===== src/rtl/flash_ssram_seq_pkg.sv =====
// Shared types and constants for the flash/SSRAM bus sequencer.
// Optional build macro: FLASH_SSRAM_SEQ_FIXED_PRIO_EN (fixed priority instead of round-robin).
package flash_ssram_seq_pkg;

    localparam int unsigned NUM_REQ = 2;

    localparam logic TGT_FLASH = 1'b0;
    localparam logic TGT_SSRAM = 1'b1;

    typedef enum logic [2:0] {
        StIdle,
        StFSetup,
        StFAccess,
        StFHold,
        StSCmd,
        StSWait,
        StTurn
    } seq_state_e;

    function automatic int unsigned max_u(input int unsigned a, input int unsigned b);
        return (a > b) ? a : b;
    endfunction

endpackage


===== src/rtl/flash_ssram_rr_arb.sv =====
// Two-requester grant logic: round-robin on rr_last_i, or fixed priority to requester 0
// when FLASH_SSRAM_SEQ_FIXED_PRIO_EN is defined (rr_last_i then does not exist).
module flash_ssram_rr_arb
    import flash_ssram_seq_pkg::*;
(
    input  logic [NUM_REQ-1:0] req_i,
`ifndef FLASH_SSRAM_SEQ_FIXED_PRIO_EN
    input  logic               rr_last_i,
`endif
    output logic               grant_vld_o,
    output logic               grant_idx_o
);

    always_comb begin
        grant_vld_o = |req_i;
        grant_idx_o = 1'b0;
        if (req_i == 2'b11) begin
`ifdef FLASH_SSRAM_SEQ_FIXED_PRIO_EN
            grant_idx_o = 1'b0;
`else
            grant_idx_o = ~rr_last_i;
`endif
        end else if (req_i[1]) begin
            grant_idx_o = 1'b1;
        end
    end

endmodule


===== src/rtl/flash_ssram_bus_sequencer.sv =====
// Shares one flash/SSRAM tristate bus between two requesters with timed strobes.
// Optional build macro: FLASH_SSRAM_SEQ_FIXED_PRIO_EN (requester 0 always wins a tie).
module flash_ssram_bus_sequencer
    import flash_ssram_seq_pkg::*;
#(
    parameter int unsigned ADDR_W       = 24,
    parameter int unsigned DATA_W       = 32,
    parameter int unsigned FLASH_SETUP  = 2,
    parameter int unsigned FLASH_WAIT   = 8,
    parameter int unsigned FLASH_HOLD   = 1,
    parameter int unsigned SSRAM_RD_LAT = 2,
    parameter int unsigned TURNAROUND   = 1
) (
    input  logic                      clk,
    input  logic                      reset,
    input  logic [NUM_REQ-1:0]        req,
    input  logic [NUM_REQ-1:0]        req_tgt,
    input  logic [NUM_REQ-1:0]        req_we,
    input  logic [2*ADDR_W-1:0]       req_addr,
    input  logic [2*DATA_W-1:0]       req_wdata,
    input  logic [2*(DATA_W/8)-1:0]   req_be,
    output logic [NUM_REQ-1:0]        done,
    output logic [DATA_W-1:0]         rdata,
    output logic [ADDR_W-1:0]         bus_a,
    output logic [DATA_W-1:0]         bus_d_out,
    output logic                      bus_d_oe,
    input  logic [DATA_W-1:0]         bus_d_in,
    output logic                      flash_cs_n,
    output logic                      flash_oe_n,
    output logic                      flash_wr_n,
    output logic                      ssram_ce_n,
    output logic                      ssram_adsc_n,
    output logic                      ssram_oe_n,
    output logic                      ssram_bwe_n,
    output logic [DATA_W/8-1:0]       ssram_bw_n
);

    localparam int unsigned BE_W  = DATA_W / 8;
    localparam int unsigned MAX_T = max_u(max_u(max_u(FLASH_SETUP, FLASH_WAIT),
                                                max_u(FLASH_HOLD, SSRAM_RD_LAT)), TURNAROUND);
    localparam int unsigned CNT_W = $clog2(MAX_T + 1);

    typedef logic [CNT_W-1:0] cnt_t;

    // Counters run down to zero; these are the load values on state entry.
    localparam cnt_t SETUP_LD = cnt_t'(FLASH_SETUP - 1);
    localparam cnt_t WAIT_LD  = cnt_t'(FLASH_WAIT - 1);
    localparam cnt_t HOLD_LD  = (FLASH_HOLD > 0) ? cnt_t'(FLASH_HOLD - 1) : '0;
    localparam cnt_t RDLAT_LD = cnt_t'(SSRAM_RD_LAT - 1);
    localparam cnt_t TURN_LD  = (TURNAROUND > 0) ? cnt_t'(TURNAROUND - 1) : '0;

    seq_state_e         state_q, state_d;
    cnt_t               cnt_q, cnt_d;
    logic               grant_q, grant_d;
    logic [ADDR_W-1:0]  addr_q, addr_d;
    logic [DATA_W-1:0]  wdata_q, wdata_d;
    logic [BE_W-1:0]    be_q, be_d;
    logic               we_q, we_d;
    logic [NUM_REQ-1:0] done_q, done_d;
    logic [DATA_W-1:0]  rdata_q, rdata_d;
`ifndef FLASH_SSRAM_SEQ_FIXED_PRIO_EN
    logic               rr_last_q, rr_last_d;
`endif

    logic               grant_vld;
    logic               grant_idx;
    logic               xfer_end;
    logic [ADDR_W-1:0]  sel_addr;
    logic [DATA_W-1:0]  sel_wdata;
    logic [BE_W-1:0]    sel_be;

    flash_ssram_rr_arb u_arb (
        .req_i       (req),
`ifndef FLASH_SSRAM_SEQ_FIXED_PRIO_EN
        .rr_last_i   (rr_last_q),
`endif
        .grant_vld_o (grant_vld),
        .grant_idx_o (grant_idx)
    );

    assign sel_addr  = grant_idx ? req_addr[2*ADDR_W-1:ADDR_W]  : req_addr[ADDR_W-1:0];
    assign sel_wdata = grant_idx ? req_wdata[2*DATA_W-1:DATA_W] : req_wdata[DATA_W-1:0];
    assign sel_be    = grant_idx ? req_be[2*BE_W-1:BE_W]        : req_be[BE_W-1:0];

    always_comb begin
        state_d   = state_q;
        cnt_d     = cnt_q;
        grant_d   = grant_q;
        addr_d    = addr_q;
        wdata_d   = wdata_q;
        be_d      = be_q;
        we_d      = we_q;
        done_d    = '0;
        rdata_d   = rdata_q;
        xfer_end  = 1'b0;
`ifndef FLASH_SSRAM_SEQ_FIXED_PRIO_EN
        rr_last_d = rr_last_q;
`endif

        unique case (state_q)
            StIdle: begin
                // A done cycle never arbitrates: the finishing requester still holds req.
                if (grant_vld && (done_q == '0)) begin
                    grant_d = grant_idx;
                    addr_d  = sel_addr;
                    wdata_d = sel_wdata;
                    be_d    = sel_be;
                    we_d    = req_we[grant_idx];
`ifndef FLASH_SSRAM_SEQ_FIXED_PRIO_EN
                    rr_last_d = grant_idx;
`endif
                    if (req_tgt[grant_idx] == TGT_FLASH) begin
                        state_d = StFSetup;
                        cnt_d   = SETUP_LD;
                    end else begin
                        state_d = StSCmd;
                    end
                end
            end
            StFSetup: begin
                if (cnt_q == '0) begin
                    state_d = StFAccess;
                    cnt_d   = WAIT_LD;
                end else begin
                    cnt_d = cnt_q - cnt_t'(1);
                end
            end
            StFAccess: begin
                if (cnt_q == '0) begin
                    if (!we_q) begin
                        rdata_d = bus_d_in;
                    end
                    if (FLASH_HOLD > 0) begin
                        state_d = StFHold;
                        cnt_d   = HOLD_LD;
                    end else begin
                        xfer_end = 1'b1;
                    end
                end else begin
                    cnt_d = cnt_q - cnt_t'(1);
                end
            end
            StFHold: begin
                if (cnt_q == '0) begin
                    xfer_end = 1'b1;
                end else begin
                    cnt_d = cnt_q - cnt_t'(1);
                end
            end
            StSCmd: begin
                if (we_q) begin
                    xfer_end = 1'b1;
                end else begin
                    state_d = StSWait;
                    cnt_d   = RDLAT_LD;
                end
            end
            StSWait: begin
                if (cnt_q == '0) begin
                    rdata_d  = bus_d_in;
                    xfer_end = 1'b1;
                end else begin
                    cnt_d = cnt_q - cnt_t'(1);
                end
            end
            StTurn: begin
                if (cnt_q == '0) begin
                    state_d = StIdle;
                end else begin
                    cnt_d = cnt_q - cnt_t'(1);
                end
            end
            default: state_d = StIdle;
        endcase

        if (xfer_end) begin
            done_d = grant_q ? 2'b10 : 2'b01;
            if (!we_q && (TURNAROUND > 0)) begin
                state_d = StTurn;
                cnt_d   = TURN_LD;
            end else begin
                state_d = StIdle;
            end
        end
    end

    // Pin decode straight from state so an async reset drops every strobe at once.
    always_comb begin
        bus_a        = '0;
        bus_d_out    = '0;
        bus_d_oe     = 1'b0;
        flash_cs_n   = 1'b1;
        flash_oe_n   = 1'b1;
        flash_wr_n   = 1'b1;
        ssram_ce_n   = 1'b1;
        ssram_adsc_n = 1'b1;
        ssram_oe_n   = 1'b1;
        ssram_bwe_n  = 1'b1;
        ssram_bw_n   = '1;

        unique case (state_q)
            StFSetup, StFHold: begin
                bus_a      = addr_q;
                flash_cs_n = 1'b0;
                bus_d_oe   = we_q;
            end
            StFAccess: begin
                bus_a      = addr_q;
                flash_cs_n = 1'b0;
                bus_d_oe   = we_q;
                flash_oe_n = we_q;
                flash_wr_n = ~we_q;
            end
            StSCmd: begin
                bus_a        = addr_q;
                ssram_ce_n   = 1'b0;
                ssram_adsc_n = 1'b0;
                if (we_q) begin
                    ssram_bwe_n = 1'b0;
                    ssram_bw_n  = ~be_q;
                    bus_d_oe    = 1'b1;
                end
            end
            StSWait: ssram_oe_n = 1'b0;
            default: ;
        endcase

        if (bus_d_oe) begin
            bus_d_out = wdata_q;
        end
    end

    always_ff @(posedge clk or posedge reset) begin
        if (reset) begin
            state_q <= StIdle;
            cnt_q   <= '0;
            grant_q <= 1'b0;
            addr_q  <= '0;
            wdata_q <= '0;
            be_q    <= '0;
            we_q    <= 1'b0;
            done_q  <= '0;
            rdata_q <= '0;
        end else begin
            state_q <= state_d;
            cnt_q   <= cnt_d;
            grant_q <= grant_d;
            addr_q  <= addr_d;
            wdata_q <= wdata_d;
            be_q    <= be_d;
            we_q    <= we_d;
            done_q  <= done_d;
            rdata_q <= rdata_d;
        end
    end

`ifndef FLASH_SSRAM_SEQ_FIXED_PRIO_EN
    // Reset to 1 so requester 0 wins the first tie.
    always_ff @(posedge clk or posedge reset) begin
        if (reset) begin
            rr_last_q <= 1'b1;
        end else begin
            rr_last_q <= rr_last_d;
        end
    end
`endif

    assign done  = done_q;
    assign rdata = rdata_q;

endmodule


===== config.mk =====
export PLATFORM = ihp-sg13g2
export DESIGN_NAME = flash_ssram_bus_sequencer
export DESIGN_NICKNAME = d
export VERILOG_FILES = /design/src/rtl/flash_ssram_seq_pkg.sv /design/src/rtl/flash_ssram_rr_arb.sv /design/src/rtl/flash_ssram_bus_sequencer.sv
export SDC_FILE = /design/constraint.sdc
export NUM_CORES = 1
export LEC_CHECK = 0
export BUFFER_PORTS_ARGS = -buffer_cell sg13g2_buf_4
export CAP_MARGIN = 0
export CORE_AREA = 25 25 154 221
export DETAILED_ROUTE_END_ITERATION = 12
export DIE_AREA = 0 0 179 246
export GPL_ROUTABILITY_DRIVEN = 0
export PLACE_DENSITY = 0.81
export SETUP_SLACK_MARGIN = 0.05
export SLEW_MARGIN = 20
export SYNTH_ARGS = -nofsm -noshare
export SYNTH_HDL_FRONTEND = slang
export SYNTH_SLANG_ARGS = --single-unit

===== constraint.sdc =====
create_clock -name clk -period 2.24 [get_ports clk]
set_input_delay 0.336 -clock clk [delete_from_list [all_inputs] [get_ports clk]]
set_output_delay 0.336 -clock clk [all_outputs]
set_load 0.01 [all_outputs]

==> results.md, run 1 <==
* GRT Resource Usage Total at 8.05%
* Fin Clk Skew at 0.00346 ns
* Routed len/inst at 35.0 µm
* Input/output buffers at 261
* Startpoint types: register
* Syn_nets at 613
* Initial antenna violation count at 0
* Area growth syn-to-layout at 46.4%
* Post-CTS setup buffer count at 0
* Grt ovf at 0
* Status: complete, but fails checks
* Power Density at 653 nW/µm²
* Failing checks: max-fanout violations
* Metal2 wire length at 13,700 µm
* Ant diodes at 0
* Area leader, netlist: dfrbpq_1
* CP max stage delay at 0.21 ns
* Hold buffer count at CTS at 0
* Max-fanout violation count at 1
* Fmax at 525 MHz
* First-pass GRT wire length at 38,400 µm
* Clock-pin slew on the worst setup and hold paths at 0.03 ns
* Share of cells above drive strength 1 at 38.0%
* Worst path required time at 1.90 ns
* Reg2reg start: state_q[1]$_DFFE_PP0P_
* I/O pins at 262
* Synth top cells by count: 154 x mux2_1, 104 x dfrbpq_1, 60 x and2_1, 23 x nand2_1
* Vias at 4,312
* CP Capture Type: output port
* Slowest stage cell, crit path: and2_1
* Post-DP HPWL at 22,700 µm
* Routed Antenna Nets at 0
* CTS Root Cell: buf_8
* Synthesized area per cell at 21.7 µm²
* Worst IR drop on VDD at 4.39 mV
* Largest net degree at the start of global routing at 17
* Max Cap Viol at 0
* Worst rel slew slack at 89.9%
* Arr. time, crit path at 1.57 ns
* Die X at 179 µm
* Routed wire length at 26,700 µm
* Top FF cell, synth: dfrbpq_1
* WS Path Type: register to output port
* Cts repair resizes at 0
* Worst Hold Class: primary input to register
* Largest cells by area after synthesis: dfrbpq_1 52%, mux2_1 28%, and2_1 5.5%
* Post-synthesis sequential area ratio at 51.9%
* Die area at 44,000 µm²
* Pwr Total at 9390 µW
* RSZ-0062 raised after global routing: false
* CTS tree: done
* Vias in the first global route at 4,699
* Crit path buf inv count at 3
* Synth cell types at 28
* YS warnings at 1
* Minimum clock period at 1.91 ns
* DR WL Metal4 at 471 µm
* Worst hold margin at 0.235 ns
* Final cycle utilization of the critical path at 85.0%
* Router iterations before antenna repair at 4
* CTS H-tree lvls at 4
* Hold path start: bus_d_in[18]
* CTS buffer count at 17
* Flops & latches, synth at 104
* Final TNS setup at 0 ns
* Worst-skew pair later-pin latency at 0.29 ns
* CORE AREA at 24,700 µm²
* Initial DRC Count at 305
* Crit. Startpoint: state_q[0]$_DFFE_PP0P_
* Clock sinks at 104
* Post-synthesis cell count at 453
* Slew Limit Fails at 0
* Leakage Power at 0.789 µW
* Final setup violation count at 0
* DR vias/cell at 5.65
* Cell Rows at 51
* Top delay family on crit path: buffers and inverters
* Starting density of the core at 39.8%
* Clock Path Buffers at 2
* Area share of the largest cell type after synthesis at 51.9%
* Cell Chain, Critical Path: nor2_2 > xnor2_1 > and2_1 > buf_1 > buf_1 > and2_1 > buf_4
* Final Hold Violating Endpoints at 0
* DR WL Metal3 at 12,500 µm
* DRC at 0
* Worst slew pin tran at 0.253 ns
* Die H at 246 µm
* Synthesized area at 9820 µm²
* Tapcells at 0
* Max FO, Critical Path at 8
* Count leader, synth: mux2_1
* Nets at 917
-- metrics by stage --
step                      instances  util, %  area (µm²)  setup WS [ns]
final                           763     58.2       14400          0.335
after floorplan                 453        -        9820          0.786
after global routing            763     58.2       14400          0.147
after global placement          738     55.0       13600          0.629
after CTS                       763     58.2       14400          0.285
after detailed placement        738     55.0       13600          0.584
-- logic make-up after synthesis --
logic type,count (synthesis),synth area share [%]
DFF,104,51.9
buffers and inverters,42,5.25
xor gates and xnor gates,2,0.296
muxes,154,28.4
AOI/OAI and AO/OA,32,3.27
and+or+nand+nor,119,10.9
-- worst paths after layout --
check | to | slack, ns | cells after the start
worst max-delay path | bus_d_out[31] | 0.33 | 7
worst min-delay path | rdata[18]$_DFFE_PP0P_ | 0.23 | 2
worst max register to register | wdata_q[21]$_DFFE_PP0P_ | 0.58 | 7
worst min register to register | done[0]$_DFF_PP0_ | 0.26 | 1
max in group asynchronous | wdata_q[13]$_DFFE_PP0P_ | 1.26 | 5
min in group asynchronous | rdata[15]$_DFFE_PP0P_ | 0.33 | 2
-- worst reg2reg max path: cells and delay by family (launching register included) --
| kind | cells | stage delay (ns) |
|---|---|---|
| mux | 1 | 0.21 |
| flops | 1 | 0.18 |
| buf+inv | 3 | 0.63 |
| simple gates | 3 | 0.54 |
-- per-layer routing --
layer	global-route usage [%]	share of wire [%]
Metal5	0	0
Metal4	0	1.8
Metal3	13.2	47
Metal2	19.5	51
-- layout by cell type, fill, tap and decap left out, types with 5 or more instances in the layout --
cell and count:
and2_1 60, inv_1 15, a21oi_1 12, a21o_1 6, nand2_1 23, buf_16 16, nor3_1 5, or2_1 7
nor2_1 7, buf_4 261, mux2_1 154, dfrbpq_1 104, o21ai_1 11, buf_1 52
-- report_power, final --
group | internal (µW) | total, µW | switching [µW]
Sequential | 3800 | 4150 | 351
Clock | 1080 | 1620 | 541
Combinational | 2140 | 3620 | 1490
Total | 7010 | 9390 | 2380
-- state kept, by name, summed over array words and instances, names as in the netlist --
| signal | cells |
|---|---|
| addr_q | 24 |
| be_q | 4 |
| cnt_q | 4 |
| done | 2 |
| grant_q | 1 |
| rdata | 32 |
| rr_last_q | 1 |
| state_q | 3 |
| wdata_q | 32 |
| we_q | 1 |
-- final cells by class --
class,instances,area (µm²)
clock buffer,17,749
clock inverter,8,43.5
fill,1226,10300
inverter,9,52.6
multi-input combinational,307,4210
sequential,104,5090
timing repair buffer,318,4230
No activity file was read; power rests on OpenSTA's default activity.
==> run 2, diff against run 1 <==
Clock period 2.24 ns to 1.65 ns, I/O delays scaled along.
==> run 2 against run 1 <==
Compared with the run above:
- critical endpoint is now bus_a[21]
- register-to-register slack worse by 0.35 ns
- count of clock-buffer cells in the layout stayed put
- highest routed layer unchanged
- clock skew is 0.00078 ns higher
- sequential power rose by 36%
- combinational power increased by 43%
- non-clock buffer count grew 9
- sequential cell count unchanged
- routed wire length rose by 0.39%
- clock power grew 36%
- sequential share of layout area fell by 0.40 points
- the run still ends with max-fanout violations unresolved
- hold slack lost 0.090 ns
- power grew 38%
==> results.md, run 2 (same netlist as run 1, synthesis figures left out) <==
* Status: complete, but fails checks
* Failing checks: max-fanout violations
* Worst rel slew slack at 88.1%
* Clock-pin slew on the worst setup and hold paths at 0.03 ns
* Power share of the sequential group at 43.3%
* Vias in the first global route at 4,852
* Largest net degree at the start of global routing at 17
* Clk pwr share at 16.9%
* Worst hold margin at 0.144 ns
* Max FO, Critical Path at 8
* CTS buffer count at 17
* Final cycle utilization of the critical path at 90.1%
* Ant diodes at 0
* Hold path start: bus_d_in[24]
* Min setup slack post-route at 0.163 ns
* Share of cells above drive strength 1 at 40.2%
* Worst Hold Class: primary input to register
* Post-DP HPWL at 23,000 µm
* DRC at 0
* Combinational share of power at 39.7%
* First-pass GRT wire length at 38,600 µm
* Max Cap Viol at 0
* P_sw at 3290 µW
* Initial antenna violation count at 0
* R2R cell count at 7
* Layout fillers at 1,207
* Clock Path Buffers at 2
* Sw Share at 25.3%
* Internal power at 9700 µW
* Minimum clock period at 1.49 ns
* Final Hold Violating Endpoints at 0
* Startpoint types: register
* Tapcells at 0
* Routed Antenna Nets at 0
* CTS H-tree lvls at 4
* Worst path required time at 1.40 ns
* Cell Rows at 51
* Crit. Startpoint: state_q[1]$_DFFE_PP0P_
* Hold Crit Depth at 2
* CP Capture Type: output port
* Worst IR drop on VDD at 17.0 mV
* Final TNS setup at 0 ns
* Most common cell after layout, fill and taps aside: buf_4
* Slew Limit Fails at 0
* Commonest cells after routing, fill and taps aside: 263 x buf_4, 154 x mux2_1, 103 x dfrbpq_1, 59 x and2_1, 43 x buf_1
* Die H at 246 µm
* Routed wire length at 26,800 µm
* Reg2reg start: cnt_q[0]$_DFF_PP0_
* I/O pins at 262
* Nets at 926
* Initial DRC Count at 224
* Hold buffer count at CTS at 0
* Worst-skew pair later-pin latency at 0.29 ns
* Fmax at 672 MHz
* Die area at 44,000 µm²
* RSZ-0062 raised after global routing: false
* CORE AREA at 24,700 µm²
* Routed len/inst at 34.7 µm
* WS Path Type: register to output port
* Fin Clk Skew at 0.00424 ns
* Worst slew pin tran at 0.299 ns
* DR vias/cell at 5.68
* Clock sinks at 104
* Power Density at 893 nW/µm²
* GRT Resource Usage Total at 8.11%
* Arr. time, crit path at 1.24 ns
* Reg-to-reg endpoint: rdata[2]$_DFFE_PP0P_
* CTS Root Cell: buf_8
* Area growth syn-to-layout at 48.1%
* Grt ovf at 0
* GRT Metal3 Usage at 13.6%
* Leakage Power at 0.786 µW
* Max-fanout violation count at 1
* Busiest grt layer: Metal2
* Metal2 usage in global routing at 19.4%
* Vias at 4,382
* Input/output buffers at 261
* Die X at 179 µm
* Final setup violation count at 0
* Router iterations before antenna repair at 4
* CTS tree: done
* GR Layer Usage Metal4 at 0%
* R2R Setup Slk at 0.23 ns
* Starting density of the core at 39.8%
* DP Worst Slack at 0.166 ns
* Min-Delay Endpoint: rdata[24]$_DFFE_PP0P_
[run 2: per-layer routing]
| layer | share of wire, % | vias up | wire (µm) |
|---|---|---|---|
| Metal1 | - | 2277 | - |
| Metal2 | 51 | 2038 | 13500 |
| Metal3 | 48 | 67 | 12800 |
| Metal4 | 1.6 | 0 | 420 |
| Metal5 | 0 | - | 0 |
[run 2: through the flow]
stage               cell area (µm²)  utilization (%)  instances  power (µW)
floorplan                      9820                -        453        8380
global placement              13700             55.3        742       10600
detailed placement            13700             55.3        742       10700
CTS                           14500             58.7        769       13100
global route                  14500             58.9        772       13600
finish                        14500             58.9        772       13000
[run 2: timing repair]
action                                 in CTS  in global routing
setup endpoints to repair                  42                 30
pin swaps                                   1                  2
resized for setup                           5                  1
setup buffers                               2                  3
endpoints found under the hold margin       0                  0
[run 2: layout make-up]
| type | instances | area [µm²] | area share, % |
|---|---|---|---|
| clock inverters | 8 | 43.5 | 0.299 |
| inverters | 9 | 52.6 | 0.362 |
| multi-input cells | 307 | 4210 | 29.0 |
| flip-flops and latches | 104 | 5100 | 35.0 |
| clock buffers | 17 | 749 | 5.15 |
| repair buffers | 327 | 4390 | 30.2 |
[run 2: power groups by stage]
stage,registers (µW),logic [µW],clock network [µW]
2_1_floorplan,5560,2810,0
3_3_place_gp,5610,4990,0
3_5_place_dp,5660,5090,0
4_1_cts,5650,5200,2230
5_1_grt,5750,5550,2320
6_report,5630,5160,2200
[run 2: worst max path at each step]
| stage | to | slack, ns | cells past startpoint |
|---|---|---|---|
| 2_1_floorplan | addr_q[0]$_DFFE_PP0P_ | 0.28 | 1 |
| 3_3_place_gp | addr_q[5]$_DFFE_PP0P_ | 0.20 | 7 |
| 3_5_place_dp | addr_q[14]$_DFFE_PP0P_ | 0.17 | 7 |
| 4_1_cts | bus_a[21] | 0.08 | 7 |
| 5_1_grt | bus_a[21] | 0.05 | 7 |
| 6_report | bus_a[21] | 0.16 | 7 |
[run 2: critical path, cell delays in order (launching register included)]
cell and delay [ns]:
dfrbpq_2 0.20, nor2_2 0.09, xnor2_1 0.11, buf_2 0.11, buf_2 0.10, buf_4 0.12, and2_1 0.10, buf_4 0.09
==> run 3, diff against run 2 <==
--- a/config.mk
+++ b/config.mk
@@ -8,9 +8,9 @@
 export BUFFER_PORTS_ARGS = -buffer_cell sg13g2_buf_4
 export CAP_MARGIN = 0
-export CORE_AREA = 25 25 154 221
+export CORE_AREA = 25 25 147 210
 export DETAILED_ROUTE_END_ITERATION = 12
-export DIE_AREA = 0 0 179 246
+export DIE_AREA = 0 0 172 235
 export GPL_ROUTABILITY_DRIVEN = 0
-export PLACE_DENSITY = 0.81
+export PLACE_DENSITY = 0.88
 export SETUP_SLACK_MARGIN = 0.05
 export SLEW_MARGIN = 20
==> constraint.sdc (replaced) <==
create_clock -name clk -period 1.65 [get_ports clk]
set_input_delay 0.495 -clock clk [delete_from_list [all_inputs] [get_ports clk]]
set_output_delay 0.495 -clock clk [all_outputs]
set_load 0.01 [all_outputs]
==> run 3 against run 2 <==
Compared with the run above:
- the run ends with max-fanout violations, negative setup slack unresolved
- critical path depth rose by 1
- die area fell by 8.2%
- core utilization rose by 10 points
- hold slack improved by 0.15 ns
- clock power barely moved
- register-to-register slack got worse by 0.10 ns
- routed wire length fell by 0.13%
- count of clock-buffer cells in the layout did not move
- sequential power barely moved
- global-route usage rose by 0.64 points
- largest cell class unchanged
- highest routed layer unchanged
==> results.md, run 3 (same netlist as run 1, synthesis figures left out) <==
* WS Path Type: register to output port
* CP Capture Type: output port
* Final instance area at 15,200 µm²
* Worst path required time at 1.15 ns
* Clock Path Buffers at 2
* Tapcells at 0
* DRC at 0
* Startpoint types: register
* Routed len/inst at 34.2 µm
* Vias in the first global route at 4,693
* Area after DPL at 13,800 µm²
* DR WL Metal3 at 12,000 µm
* Fin Clk Skew at 0.00994 ns
* CTS Root Cell: buf_8
* RSZ-0062 raised after global routing: true
* Ant diodes at 0
* Worst rel slew slack at 89.8%
* Leakage Power at 0.607 µW
* GRT Resource Usage Total at 8.75%
* Share of cells above drive strength 1 at 42.0%
* Routed Antenna Nets at 0
* Die X at 172 µm
* Failing checks: max-fanout violations, negative setup slack
* Router iterations before antenna repair at 4
* DR vias/cell at 5.64
* Initial DRC Count at 272
* Minimum clock period at 1.68 ns
* Layout fillers at 921
* Final TNS setup at -0.472 ns
* Commonest cells after routing, fill and taps aside: 235 x buf_4, 154 x mux2_1, 103 x dfrbpq_1, 57 x and2_1, 41 x buf_8
* Final setup violation count at 28
* Vias at 4,416
* Area growth syn-to-layout at 54.5%
* Status: complete, but fails checks
* DR WL Metal4 at 462 µm
* Fmax at 595 MHz
* Cell Rows at 48
* Area of the multi-input gates at 4230 µm²
* Seq. cell area at 5100 µm²
* First-pass GRT wire length at 38,200 µm
* Largest net degree at the start of global routing at 17
* Most common cell after layout, fill and taps aside: buf_4
* Post-DP HPWL at 22,700 µm
* Max-fanout violation count at 1
* Die H at 235 µm
* Clock sinks at 104
* Power Density at 922 nW/µm²
* Worst slew pin tran at 0.255 ns
* CTS buffer count at 17
* Hold buffer count at CTS at 0
* Max Cap Viol at 0
* Input/output buffers at 261
* Max FO, Critical Path at 7
* Worst Hold Class: register to register
* Grt ovf at 0
* Initial antenna violation count at 0
* Metal2 wire length at 14,300 µm
* Worst-skew pair later-pin latency at 0.30 ns
* Final core utilization at 68.9%
* Starting density of the core at 44.6%
* CORE AREA at 22,000 µm²
* Final Hold Violating Endpoints at 0
* Min setup slack post-route at -0.0317 ns
* Clock-pin slew on the worst setup and hold paths at 0.03 ns
* Top Layer Used: Metal4
* Arr. time, crit path at 1.19 ns
* Die area at 40,400 µm²
* CTS tree: done
* I/O pins at 262
* Slew Limit Fails at 0
* Routed wire length at 26,800 µm
* Nets at 937
* CTS H-tree lvls at 4
* Final cycle utilization of the critical path at 102%
* Worst IR drop on VDD at 14.5 mV
==> run 3: cell count changes in the layout (fill, tap and decap cells not counted), moves of 2 or more <==
cell / delta
buf_1: -3
buf_16: +4
and2_2: +2
nand2_2: +2
buf_2: +3
buf_4: -28
buf_8: +35
nand2_1: -2
and2_1: -2
==> run 3: through the flow <==
stage	cells	total power, µW	hold slack (ns)	setup WS [ns]
2_1_floorplan	453	8370	0.237	0.227
3_3_place_gp	749	10500	0.278	0.0822
3_5_place_dp	749	10700	0.286	0.0479
4_1_cts	786	13700	0.287	-0.0449
5_1_grt	783	14600	0.302	-0.124
6_report	783	14000	0.295	-0.0317
==> run 3: path summary, 6_finish.rpt <==
path / startpoint / end / slack (ns) / cells after the start
max: state_q[1]$_DFFE_PP0P_ / bus_a[15] / -0.03 / 8
min: grant_q$_DFFE_PP0P_ / done[0]$_DFF_PP0_ / 0.29 / 1
max reg2reg: state_q[1]$_DFFE_PP0P_ / wdata_q[9]$_DFFE_PP0P_ / 0.13 / 8
min in group asynchronous: reset / rdata[4]$_DFFE_PP0P_ / 0.43 / 2
min reg2reg: grant_q$_DFFE_PP0P_ / done[0]$_DFF_PP0_ / 0.29 / 1
max in group asynchronous: reset / wdata_q[12]$_DFFE_PP0P_ / 0.78 / 4
==> run 3: worst max-delay path: stages, from the launching register on <==
cell and delay, ns:
dfrbpq_2 0.19, nor2_2 0.07, xnor2_1 0.10, buf_2 0.11, buf_8 0.09, buf_16 0.08, buf_16 0.07, and2_1 0.11
buf_8 0.08
==> run 3: final cells by class <==
type,instances,share of cell area [%]
inverter,9,0.371
multi-input combinational,307,27.9
sequential,104,33.6
clock inverter,8,0.287
timing repair buffer,338,32.9
clock buffer,17,4.94
==> run 3: metal layers <==
| metal | global-route usage (%) | vias up |
|---|---|---|
| Metal5 | 0 | - |
| Metal4 | 0.0220 | 0 |
| Metal3 | 13.4 | 84 |
| Metal2 | 22.5 | 2027 |
| Metal1 | - | 2305 |
==> run 3: report_power, final <==
part           internal, µW  switching [µW]
Clock                  1460             725
Combinational          3920            2250
Sequential             5160             478
Total                 10500            3450
==> run 3: repair_timing <==
item,CTS,global route
setup buffers,13,2
setup endpoints to repair,61,71
gates resized for setup,47,22
pin swaps,5,2
endpoints found under the hold margin,0,0
